File: src/rtl/wifi_phy_pkg.sv
// Shared WIFI PHY constants: per-constellation block sizes and the interleaver
// permutation step s, used by both the transmit interleaver and the deinterleaver.
package wifi_phy_pkg;

  localparam int COLS = 16;

  // Coded bits per OFDM symbol for a given constellation size.
  function automatic int ncbps_of(input int demapper);
    case (demapper)
      4:       return 96;
      16:      return 192;
      default: return 48;
    endcase
  endfunction

  // Coded bits per subcarrier for a given constellation size.
  function automatic int nbpsc_of(input int demapper);
    case (demapper)
      4:       return 2;
      16:      return 4;
      default: return 1;
    endcase
  endfunction

  // s = max(NBPSC/2, 1)
  function automatic int s_of(input int nbpsc);
    return (nbpsc / 2 > 1) ? nbpsc / 2 : 1;
  endfunction

endpackage

File: src/rtl/deint_addr_gen_wifi.sv
// Read-index generator for the deinterleaver: walks k in column-major order
// with nested col/row counters and maps it to the write-order index j.
module deint_addr_gen_wifi
  import wifi_phy_pkg::*;
#(
  parameter  int NCBPS = 48,
  parameter  int S     = 1,
  localparam int AW    = $clog2(NCBPS)
) (
  input  logic          clk,
  input  logic          reset,
  input  logic          en,
  output logic [AW-1:0] addr,
  output logic          last
);

  localparam int ROWS = NCBPS / COLS;
  localparam int RW   = $clog2(ROWS);

  logic [3:0]    col;
  logic [RW-1:0] row;
  logic [AW-1:0] idx;

  assign last = (col == 4'd15) && (row == RW'(ROWS - 1));

  // NOTE: sequential state uses non-blocking assignments so every register
  // samples pre-edge values regardless of statement order.
  always_ff @(posedge clk) begin
    if (reset) begin
      col <= '0;
      row <= '0;
    end else if (en) begin
      if (col == 4'd15) begin
        col <= '0;
        row <= last ? '0 : row + RW'(1);
      end else begin
        col <= col + 4'd1;
      end
    end
  end

  assign idx = AW'(ROWS) * AW'(col) + AW'(row);

  // For 16-QAM the pairs of bits within a subcarrier swap on odd columns.
  generate
    if (S == 2) begin : g_rot
      assign addr = {idx[AW-1:1], idx[0] ^ col[0]};
    end else begin : g_direct
      assign addr = idx;
    end
  endgenerate

endmodule

File: src/rtl/deinterleaver_wifi.sv
// 802.11a/g block deinterleaver with ping-pong banks.
// Optional macro WIFI_DEINT_LAST_EN adds a last_out marker on the final bit.
module deinterleaver_wifi
  import wifi_phy_pkg::*;
#(
  parameter int DEMAPPER = 2
) (
  input  logic clk,
  input  logic reset,
  input  logic valid_in,
  input  logic data_in,
  output logic valid_out,
`ifdef WIFI_DEINT_LAST_EN
  output logic data_out,
  output logic last_out
`else
  output logic data_out
`endif
);

  localparam int NCBPS = ncbps_of(DEMAPPER);
  localparam int NBPSC = nbpsc_of(DEMAPPER);
  localparam int S     = s_of(NBPSC);
  localparam int AW    = $clog2(NCBPS);

  logic [NCBPS-1:0] bank0, bank1;
  logic [AW-1:0]    wr_idx, rd_addr;
  logic             wr_bank, rd_bank, rd_active, rd_last, rd_bit;
  logic             wr_done, rd_done;
  logic [1:0]       full, full_next;

  assign wr_done = valid_in && (wr_idx == AW'(NCBPS - 1));
  assign rd_done = rd_active && rd_last;

  always_ff @(posedge clk) begin
    if (reset) begin
      wr_idx  <= '0;
      wr_bank <= 1'b0;
    end else if (valid_in) begin
      wr_idx  <= wr_done ? '0 : wr_idx + AW'(1);
      wr_bank <= wr_done ? ~wr_bank : wr_bank;
    end
  end

  // NOTE: bank storage is deliberately not reset; the full flags alone decide
  // whether its contents are ever read.
  always_ff @(posedge clk) begin
    if (valid_in) begin
      if (wr_bank) bank1[wr_idx] <= data_in;
      else         bank0[wr_idx] <= data_in;
    end
  end

  // NOTE: combinational outputs get a default first so no path infers a latch.
  always_comb begin
    full_next = full;
    if (rd_done) full_next[rd_bank] = 1'b0;
    if (wr_done) full_next[wr_bank] = 1'b1;
  end

  // A bank completing on the same edge the other finishes reading is picked
  // up immediately through full_next, keeping streaming output gap-free.
  always_ff @(posedge clk) begin
    if (reset) begin
      full      <= '0;
      rd_bank   <= 1'b0;
      rd_active <= 1'b0;
    end else begin
      full <= full_next;
      if (!rd_active) begin
        rd_active <= full[rd_bank];
      end else if (rd_done) begin
        rd_bank   <= ~rd_bank;
        rd_active <= full_next[~rd_bank];
      end
    end
  end

  deint_addr_gen_wifi #(
    .NCBPS (NCBPS),
    .S     (S)
  ) u_addr_gen (
    .clk   (clk),
    .reset (reset),
    .en    (rd_active),
    .addr  (rd_addr),
    .last  (rd_last)
  );

  assign rd_bit = rd_bank ? bank1[rd_addr] : bank0[rd_addr];

  always_ff @(posedge clk) begin
    if (reset) begin
      valid_out <= 1'b0;
      data_out  <= 1'b0;
    end else begin
      valid_out <= rd_active;
      data_out  <= rd_active & rd_bit;
    end
  end

`ifdef WIFI_DEINT_LAST_EN
  always_ff @(posedge clk) begin
    if (reset) last_out <= 1'b0;
    else       last_out <= rd_done;
  end
`endif

endmodule

File: config.mk
export PLATFORM = asap7
export DESIGN_NAME = deinterleaver_wifi
export DESIGN_NICKNAME = d
export VERILOG_FILES = /design/src/rtl/wifi_phy_pkg.sv /design/src/rtl/deint_addr_gen_wifi.sv /design/src/rtl/deinterleaver_wifi.sv
export SDC_FILE = /design/constraint.sdc
export NUM_CORES = 1
export LEC_CHECK = 0
export BUFFER_PORTS_ARGS = -buffer_cell BUFx2_ASAP7_75t_R
export CORE_MARGIN = 1
export CORE_UTILIZATION = 61
export CORNER = BC
export CTS_CLUSTER_SIZE = 25
export DETAILED_ROUTE_END_ITERATION = 10
export PLACE_DENSITY_LB_ADDON = 0.05
export SLEW_MARGIN = 20
export SYNTH_ARGS = -nofsm -noshare
export SYNTH_HDL_FRONTEND = slang
export SYNTH_SLANG_ARGS = --single-unit
File: constraint.sdc
# times in ps, capacitances in fF
create_clock -name clk -period 420 [get_ports clk]
set_input_delay 21 -clock clk [delete_from_list [all_inputs] [get_ports clk]]
set_output_delay 21 -clock clk [all_outputs]
set_load 1 [all_outputs]
==> impl_summary.md, run 1 <==
Yosys
Among all flip-flop cells after synthesis, the most frequent one is DFFHQNx1_ASAP7_75t_R. The share of flip-flops with an asynchronous set or reset is 0. Synthesis instantiated 41 different standard cells from the library. When the netlist entered floorplanning its net count stood at 784. The Yosys warning count is 1.

A synthesized cell averages 0.124 um2. The post-synth design cell area is 96.4 um2. The share of the Yosys chip area taken by registers is 0.348. The flop and latch count out of synthesis is 115. After technology mapping, the gate count stands at 778.

Critical path
Among cell families on the critical path, the largest total delay comes from adder cells. The nature of the critical path endpoint is a flip-flop. The critical path goes through FAx1 > AND2x2 > INVx2 > FAx1 > BUFx3 > INVx1 > OA21x2 > OA21x2 > AO221x1 > NAND3x1 > OA31x2 > OA211x2. The setup path with the least slack is of type flip-flop to flip-flop.

In this design, the stage delay of the slowest critical-path cell is 63 ps. Measured in cells, the most critical reg-to-reg path has a length of 12. The largest fanout of any net on the critical path is 16. The slowest stage of the critical path belongs to the cell DFFHQNx1_ASAP7_75t_R.

The endpoint identified for the worst register-to-register timing path is data_out. The beginning of the worst register-to-register path is u_addr_gen.col[1]. The launching element type of the critical path is a flip-flop. The endpoint arrival time on the critical path is 449 ps. The required arrival time at the worst endpoint is 473 ps. The start point of the critical path is u_addr_gen.col[1]. The last element of the critical path is data_out. The internal reg-to-reg setup slack is 24 ps. The count of buffer and inverter cells on the critical path is 3.

The critical path depth in cells is 12.

Job
The number of max-cap violations is 0.

Route
The count of nets left with antenna violations once routing finished came out at 0. The first-iteration detailed-routing DRC count is 221. The aggregate routed wire length is 1960 um. The average wire per standard cell is 2.27 um. The number of vias per cell is 7.80.

The count of TritonRoute iterations in the first routing pass is 4. The total via count after detailed routing is 6734. In the routed design, unresolved DRC markers number 0.

Timing
Adding up every negative setup slack in the final design gives 0 ps. The setup skew after layout is 4.68 ps. The number of hold violations in the final report came to 0. Setup repair after global routing left no endpoint under its margin. The maximum frequency from static timing analysis is 2.52 GHz. The slew at the pin with the worst max-slew slack is 135 ps.

Setup violations remaining at the end of the flow were counted as 0. Hold timing on the final database bottoms out at a slack of 3.44 ps. The time the final worst path needs with I/O delays and setup is 396 ps. The max-slew violation count is 0. The ratio of final minimum period to clock period is 0.944. In the post-route analysis, the smallest setup slack over all paths is 23.7 ps.

The headroom to the max-slew limit is 0.579.

Global route
The total overflow left after global routing is 0. The wire length of the first global-routing pass is 3080 um. In the global route stage, overall resource usage came out at 0.116. The pin count of the biggest net entering global routing is 97. The via count of the first global-routing pass is 6165.

Floorplanning
In this run the horizontal extent of the chip is 14.6 um. The die is 14.6 um tall. The total area inside the core boundary comes to 156 um2. The top-level I/O count is 6. The die covers 212 um2. The initial utilization of the core area, before any placement, comes to 0.619. The floorplan has 46 rows.

Clocking
For this design, the CTS-stage hold fixing added 5 buffers. The number of buffers created by CTS is 17. The maximum count of clock buffers along a single path is 2. CTS built an H-tree with a depth of 4. After clock tree synthesis, the clock-pin slew on the worst setup and hold paths is 12 ps.

The number of clock sinks seen by CTS is 115. The quantity of gates resized following cts is 0. TritonCTS built the clock tree.

At the later pin of the worst-skew pair, clock insertion delay measures 64 ps. The cell at the root of the clock tree is BUFx4_ASAP7_75t_R. The post-CTS repair timing setup buffer count is 0.

Placement
The global placement routability congestion is 0.599. The HPWL reported at the end of detailed placement is 1290 um. The cell area after placement is 95.5 um2. Input and output buffers added on the ports amount to 5.

The worst slack at placement is 24.9 ps.

Finish
Relative to the synthesized area, the layout overhead comes to 6.75%. In the final layout, the share of cells above drive strength 1 is 0.304. The diode insertion count for antenna repair is 0. The number of nets in the final layout is 764. With fillers left out, the area of the finished cells amounts to 103 um2.

Hold path
The class of the worst hold path is input port to flip-flop.

Status
The run finished with clean final reports.

Pwr
The analysis attributes to cell leakage a power of 72.0 nW. The power per cell area is 10300 nW/um2. IR analysis of the VDD net gives a maximum drop of 4.44 mV.
-- cell usage after synthesis, types with 2 or more instances --
cell | instances | area [um2]
AND2x2_ASAP7_75t_R | 83 | 7.26
AND3x1_ASAP7_75t_R | 64 | 5.60
AND4x1_ASAP7_75t_R | 8 | 0.816
AND5x1_ASAP7_75t_R | 2 | 0.233
AO211x2_ASAP7_75t_R | 8 | 1.87
AO21x1_ASAP7_75t_R | 92 | 8.05
AO221x1_ASAP7_75t_R | 8 | 1.17
AO31x2_ASAP7_75t_R | 2 | 0.467
AO32x1_ASAP7_75t_R | 6 | 0.700
AOI211x1_ASAP7_75t_R | 3 | 0.525
AOI21x1_ASAP7_75t_R | 17 | 1.98
BUFx2_ASAP7_75t_R | 48 | 3.50
BUFx3_ASAP7_75t_R | 4 | 0.350
BUFx6f_ASAP7_75t_R | 3 | 0.437
DFFHQNx1_ASAP7_75t_R | 115 | 33.5
FAx1_ASAP7_75t_R | 2 | 0.408
INVx1_ASAP7_75t_R | 43 | 1.88
NAND2x1_ASAP7_75t_R | 51 | 4.46
NAND2x2_ASAP7_75t_R | 2 | 0.292
NAND3x1_ASAP7_75t_R | 3 | 0.481
NOR2x1_ASAP7_75t_R | 73 | 6.39
OA211x2_ASAP7_75t_R | 20 | 2.33
OA21x2_ASAP7_75t_R | 33 | 3.37
OA31x2_ASAP7_75t_R | 5 | 1.09
OAI21x1_ASAP7_75t_R | 11 | 1.28
OAI22x1_ASAP7_75t_R | 7 | 1.02
OR2x2_ASAP7_75t_R | 20 | 1.75
OR3x1_ASAP7_75t_R | 20 | 1.75
OR4x1_ASAP7_75t_R | 9 | 0.919
XNOR2x2_ASAP7_75t_R | 3 | 0.481
XOR2x2_ASAP7_75t_R | 3 | 0.481
-- registers in the layout, indices dropped and copies added (netlist names) --
register / cells
u_addr_gen.row: 2
rd_bank: 1
wr_idx: 6
full: 2
wr_bank: 1
data_out: 1
rd_active: 1
valid_out: 1
bank1: 48
u_addr_gen.col: 4
bank0: 48
-- per-layer routing --
| layer | share of wire | global-route usage | vias up | routed length [um] |
|---|---|---|---|---|
| M1 | - | - | 2632 | - |
| M2 | 0.40 | 0.266 | 3736 | 774 |
| M3 | 0.51 | 0.241 | 328 | 991 |
| M4 | 0.079 | 0.0269 | 38 | 154 |
| M5 | 0.019 | 0.0279 | 0 | 38 |
| M6 | 0 | 0 | 0 | 0 |
| M7 | 0 | 0 | - | 0 |
-- cell type report --
| class | instances | area, um2 |
|---|---|---|
| fillers | 810 | 52.7 |
| clock buffers | 22 | 5.03 |
| multi-input cells | 563 | 56.5 |
| clock inverters | 10 | 1.36 |
| inverters | 45 | 2.01 |
| repair buffers | 16 | 1.72 |
| flip-flops and latches | 115 | 33.5 |
| well taps | 92 | 2.68 |
-- metrics by stage --
stage                     cells  utilization  power, mW
final                       863        0.661       1.05
after global routing        863        0.661       1.07
after CTS                   861        0.657       1.05
after detailed placement    824        0.614      0.500
after global placement      824        0.614      0.500
after floorplan             778            -      0.496
-- worst reg2reg max path, stage delays in order (launching register included) --
cell and delay, ps:
DFFHQNx1_ASAP7_75t_R 63, FAx1_ASAP7_75t_R 54, AND2x2_ASAP7_75t_R 30, INVx2_ASAP7_75t_R 28
FAx1_ASAP7_75t_R 46, BUFx3_ASAP7_75t_R 29, INVx1_ASAP7_75t_R 26, OA21x2_ASAP7_75t_R 20
OA21x2_ASAP7_75t_R 12, AO221x1_ASAP7_75t_R 24, NAND3x1_ASAP7_75t_R 14, OA31x2_ASAP7_75t_R 22
OA211x2_ASAP7_75t_R 19
-- layout by cell type, fill, tap and decap left out, types with 8 or more instances in the layout --
cell and count:
INVx1_ASAP7_75t_R 43, AND2x2_ASAP7_75t_R 83, OR3x1_ASAP7_75t_R 20, AND4x1_ASAP7_75t_R 8, DFFHQNx1_ASAP7_75t_R 115, OAI21x1_ASAP7_75t_R 11, AO21x1_ASAP7_75t_R 92, AO221x1_ASAP7_75t_R 8
AND3x1_ASAP7_75t_R 64, OR4x1_ASAP7_75t_R 9, BUFx2_ASAP7_75t_R 10, BUFx10_ASAP7_75t_R 16, AO211x2_ASAP7_75t_R 8, NOR2x1_ASAP7_75t_R 73, OR2x2_ASAP7_75t_R 20, NAND2x1_ASAP7_75t_R 51
OA21x2_ASAP7_75t_R 33, AOI21x1_ASAP7_75t_R 17, OA211x2_ASAP7_75t_R 20
-- where the power goes --
part	switching (mW)	internal (mW)
logic	0.0289	0.0235
registers	0.00921	0.430
clock network	0.205	0.358
-- how the worst min path moves through the flow --
stage	from	endpoint	cells past startpoint
6_report	data_in	bank0[2]	2
5_1_grt	data_in	bank0[5]	2
4_1_cts	reset	rd_active	5
3_5_place_dp	reset	wr_idx[5]	2
3_3_place_gp	reset	wr_idx[5]	2
2_1_floorplan	reset	wr_idx[5]	2
-- cells by family after synthesis --
| family | synth area share |
|---|---|
| compound gates | 0.258 |
| buf+inv | 0.0654 |
| simple gates | 0.314 |
| xor+xnor | 0.00999 |
| fa+ha+maj | 0.00424 |
| flops | 0.348 |
Power figures use the tool's default switching activity.
==> run 2, diff against run 1 <==
--- a/config.mk
+++ b/config.mk
@@ -6,6 +6,7 @@
 export NUM_CORES = 1
 export LEC_CHECK = 0
 export BUFFER_PORTS_ARGS = -buffer_cell BUFx2_ASAP7_75t_R
+export CORE_ASPECT_RATIO = 1.75
 export CORE_MARGIN = 1
 export CORE_UTILIZATION = 61
 export CORNER = BC
@@ -15,4 +16,6 @@
 export SLEW_MARGIN = 20
 export SYNTH_ARGS = -nofsm -noshare
 export SYNTH_HDL_FRONTEND = slang
+export SYNTH_HIERARCHICAL = 1
+export SYNTH_MINIMUM_KEEP_SIZE = 0
 export SYNTH_SLANG_ARGS = --single-unit
==> impl_summary.md, run 2 <==
Critical path
The largest fanout of any net on the critical path is 9 (was 16). The family of cells with the greatest summed delay on the critical path is adder cells (unchanged). The delay of the slowest cell on the worst path is 73 ps (was 63 ps). The launching element type of the critical path is a flip-flop (unchanged).

The critical path class is flip-flop to flip-flop (unchanged). The count of buffer and inverter cells on the critical path came to 2 (was 3). The cell type of the slowest stage on the worst timing path is FAx1_ASAP7_75t_R (was DFFHQNx1_ASAP7_75t_R). The nature of the critical path endpoint is a flip-flop (unchanged). The required arrival time at the worst endpoint was 476 ps (was 473 ps).

The endpoint arrival time on the critical path is 452 ps (was 449 ps). Critical-path cell list: FAx1 > NAND2x1 > FAx1 > BUFx3 > INVx1 > AND2x2 > AO33x2 > OR4x1 > OA211x2 > OA211x2 > OA31x2 (was FAx1 > AND2x2 > INVx2 > FAx1 > BUFx3 > INVx1 > OA21x2 > OA21x2 > AO221x1 > NAND3x1 > OA31x2 > OA211x2).

Floorplanning
The effective utilization at floorplan came to 0.620 (was 0.619). The height of the chip is 18.1 um (was 14.6 um). The top-level I/O count is 6 (unchanged). The x dimension of the die is 11.2 um (was 14.6 um). The area enclosed by the die boundary is 203 um2 (was 212 um2). The area of the placeable core is 146 um2 (was 156 um2). The floorplan row count is 59 (was 46).

Yosys
List of most frequent post-synthesis cells: DFFHQNx1_ASAP7_75t_R (115), NAND2x1_ASAP7_75t_R (108), AO21x1_ASAP7_75t_R (87) (was DFFHQNx1_ASAP7_75t_R (115), AO21x1_ASAP7_75t_R (92), AND2x2_ASAP7_75t_R (83)). The most frequent cell after synthesis is DFFHQNx1_ASAP7_75t_R (unchanged). The proportion of synthesized chip area in sequential cells is 0.370 (was 0.348). The instance count of the mapped netlist is 750 (was 778). The flop and latch count out of synthesis is 115 (unchanged). The area fraction of the dominant cell type after synthesis is 0.370 (was 0.348). Synth top area cells: DFFHQNx1_ASAP7_75t_R (37%), NAND2x1_ASAP7_75t_R (10%), AO21x1_ASAP7_75t_R (8.4%) (was DFFHQNx1_ASAP7_75t_R (35%), AO21x1_ASAP7_75t_R (8.4%), AND2x2_ASAP7_75t_R (7.5%)). The synthesized area divided by synthesized cell count is 0.121 um2 (was 0.124 um2). The dominant synthesized flop cell is DFFHQNx1_ASAP7_75t_R (unchanged).

The post-synth design cell area was 90.6 um2 (was 96.4 um2). The Yosys warning count is 33 (was 1). The count of distinct cell types in the synthesized netlist is 37 (was 41). The share of flip-flops with an asynchronous set or reset is 0 (unchanged). The net count after synthesis was 756 (was 784). The top cell type by total area after synthesis is DFFHQNx1_ASAP7_75t_R (unchanged).

Global route
The pin count of the biggest net entering global routing was 97 (unchanged). The final global-route overflow total is 0 (unchanged). The total track usage is 0.107 (was 0.116). The wire length of the first global-routing pass is 2750 um (was 3080 um).

The via count of the first global-routing pass is 5612 (was 6165).

Clocking
The number of clock sinks seen by CTS came to 115 (unchanged). The maximum count of clock buffers along a single path came to 2 (unchanged). The clock-pin transition on the worst setup and hold timing paths was 14 ps (was 12 ps).

The clock latency on the worst-skew pair is 63 ps (was 64 ps). The maximum level of the CTS H-tree is 4 (unchanged). The number of buffers created by CTS was 17 (unchanged). The cell at the root of the clock tree is BUFx4_ASAP7_75t_R (unchanged). The clock tree from TritonCTS is built (unchanged). The post-CTS repair timing setup buffer count is 0 (unchanged).

Finish
Registers with the most flip-flops: bank0 (48), bank1 (48), wr_idx (6) (unchanged). Highest-count cells in the layout ignoring fill and taps: DFFHQNx1_ASAP7_75t_R (115), NAND2x1_ASAP7_75t_R (108), AO21x1_ASAP7_75t_R (87) (was DFFHQNx1_ASAP7_75t_R (115), AO21x1_ASAP7_75t_R (92), AND2x2_ASAP7_75t_R (83)). The most common library cell in the layout ignoring fill and taps is DFFHQNx1_ASAP7_75t_R (unchanged). The number of nets in the final layout is 737 (was 764).

The diode insertion count for antenna repair is 0 (unchanged). The layout-stage area growth over the synthesis result is 7.69% (was 6.75%). The share of the core filled with cells is 0.667 (was 0.661).

The number of fillers in the final layout is 770 (was 810). The final non-filler cell total is 862 (was 863). The fraction of final layout cells with drive strength greater than 1 is 0.253 (was 0.304).

Route
The routed length on M2 came to 632 um (was 774 um). The sum of M4 wire segment lengths after detailed routing was 72 um (was 154 um). The average wire per standard cell is 2.01 um (was 2.27 um). The aggregate routed wire length is 1740 um (was 1960 um). The count of antenna-violating nets left after detailed routing is 0 (unchanged). The DRC violation count after routing is 0 (unchanged). The first-iteration detailed-routing DRC count is 185 (was 221). The total via count after detailed routing was 6106 (was 6734). The wire length on M3 is 996 um (was 991 um). The count of TritonRoute iterations in the first routing pass was 4 (unchanged). The number of vias per cell is 7.08 (was 7.80).

Timing
The final setup violation count is 0 (unchanged). The number of hold violations in the final report is 0 (unchanged). The setup skew after layout came to 5.19 ps (was 4.68 ps). The ratio of final minimum period to clock period is 0.942 (was 0.944).

RSZ-0062 raised after global routing: false (unchanged). The max-slew violation count came to 0 (unchanged). The total negative slack for setup checks came to 0 ps (unchanged). The slew at the pin with the worst max-slew slack is 169 ps (was 135 ps).

The headroom to the max-slew limit is 0.471 (was 0.579). The time the final worst path needs with I/O delays and setup is 396 ps (about the same). The maximum frequency from static timing analysis is 2.53 GHz (was 2.52 GHz).

Pwr
The leakage power total is 68.5 nW (was 72.0 nW). The power per cell area was 11300 nW/um2 (was 10300 nW/um2). The worst-case vdd ir drop is 5.55 mV (was 4.44 mV).

Job
The number of max-cap violations is 0 (unchanged).

Placement
The global placement routability congestion is 0.571 (was 0.599). The quantity of I/O buffers inserted on ports was 5 (unchanged). The instance count after placement with tap cells included is 822 (was 824).

The HPWL reported at the end of detailed placement is 1180 um (was 1290 um).

Hold path
The class of the worst hold path is input port to flip-flop (unchanged).

Status
Status: completed (unchanged).
run 2: path summary, 6_finish.rpt:
kind                           from        end  slack [ps]  depth (start not counted)
setup / recovery  u_addr_gen/col[1]   data_out          24                         11
hold / removal             valid_in  wr_idx[1]           7                          4
setup reg to reg  u_addr_gen/col[1]   data_out          24                         11
hold reg to reg           bank1[45]  bank1[45]          45                          2
run 2: area by class of cell:
cell class | count | area (um2) | area share
inverters | 66 | 2.99 | 0.0306
well taps | 118 | 3.44 | 0.0353
multi-input cells | 514 | 49.2 | 0.504
flip-flops and latches | 115 | 33.5 | 0.344
repair buffers | 17 | 1.85 | 0.0190
clock inverters | 6 | 0.496 | 0.00508
clock buffers | 26 | 6.05 | 0.0620
run 2: cell families (layout without fill, tap and decap cells):
logic type,after synthesis,count (layout),synth area share
simple gates,338,338,0.336
flops,115,115,0.370
fa+ha+maj,2,2,0.00451
buf+inv,121,115,0.0867
compound gates,166,166,0.188
xor+xnor,8,8,0.0142
run 2: metal layers:
layer	global-route usage	up-vias	share of wire
M1	-	2472	-
M2	0.215	3389	0.36
M3	0.252	215	0.57
M4	0.0195	30	0.041
M5	0.0274	0	0.020
M6	0	0	0
M7	0	-	0
run 2: per-stage QoR:
stage               hold slack [ps]  worst slack, ps  instance area [um2]  power, mW
CTS                            7.14             29.6                 96.9       1.10
global placement               39.7             37.7                 89.9      0.499
floorplan                      17.3             9.87                 90.6      0.496
global route                   6.98             16.7                 97.6       1.12
finish                         7.36             24.4                 97.6       1.10
detailed placement             39.6             28.7                 89.9      0.500
run 2: what timing repair did:
item	in CTS	in global routing
hold buffers	5	1
gates resized for setup	0	0
hold endpoints to repair	15	8
run 2: report_power, final:
group	internal, mW	switching [mW]	total (mW)
sequential	0.430	0.00960	0.439
combinational	0.0223	0.0291	0.0515
clock	0.418	0.193	0.611
total	0.870	0.231	1.10
run 2: tightest hold or removal path, delay by kind of cell:
family / cells / cell delay [ps]
AO/OA/AOI/OAI: 1 / 18
AND/OR/NAND/NOR: 1 / 12
buffers and inverters: 2 / 30
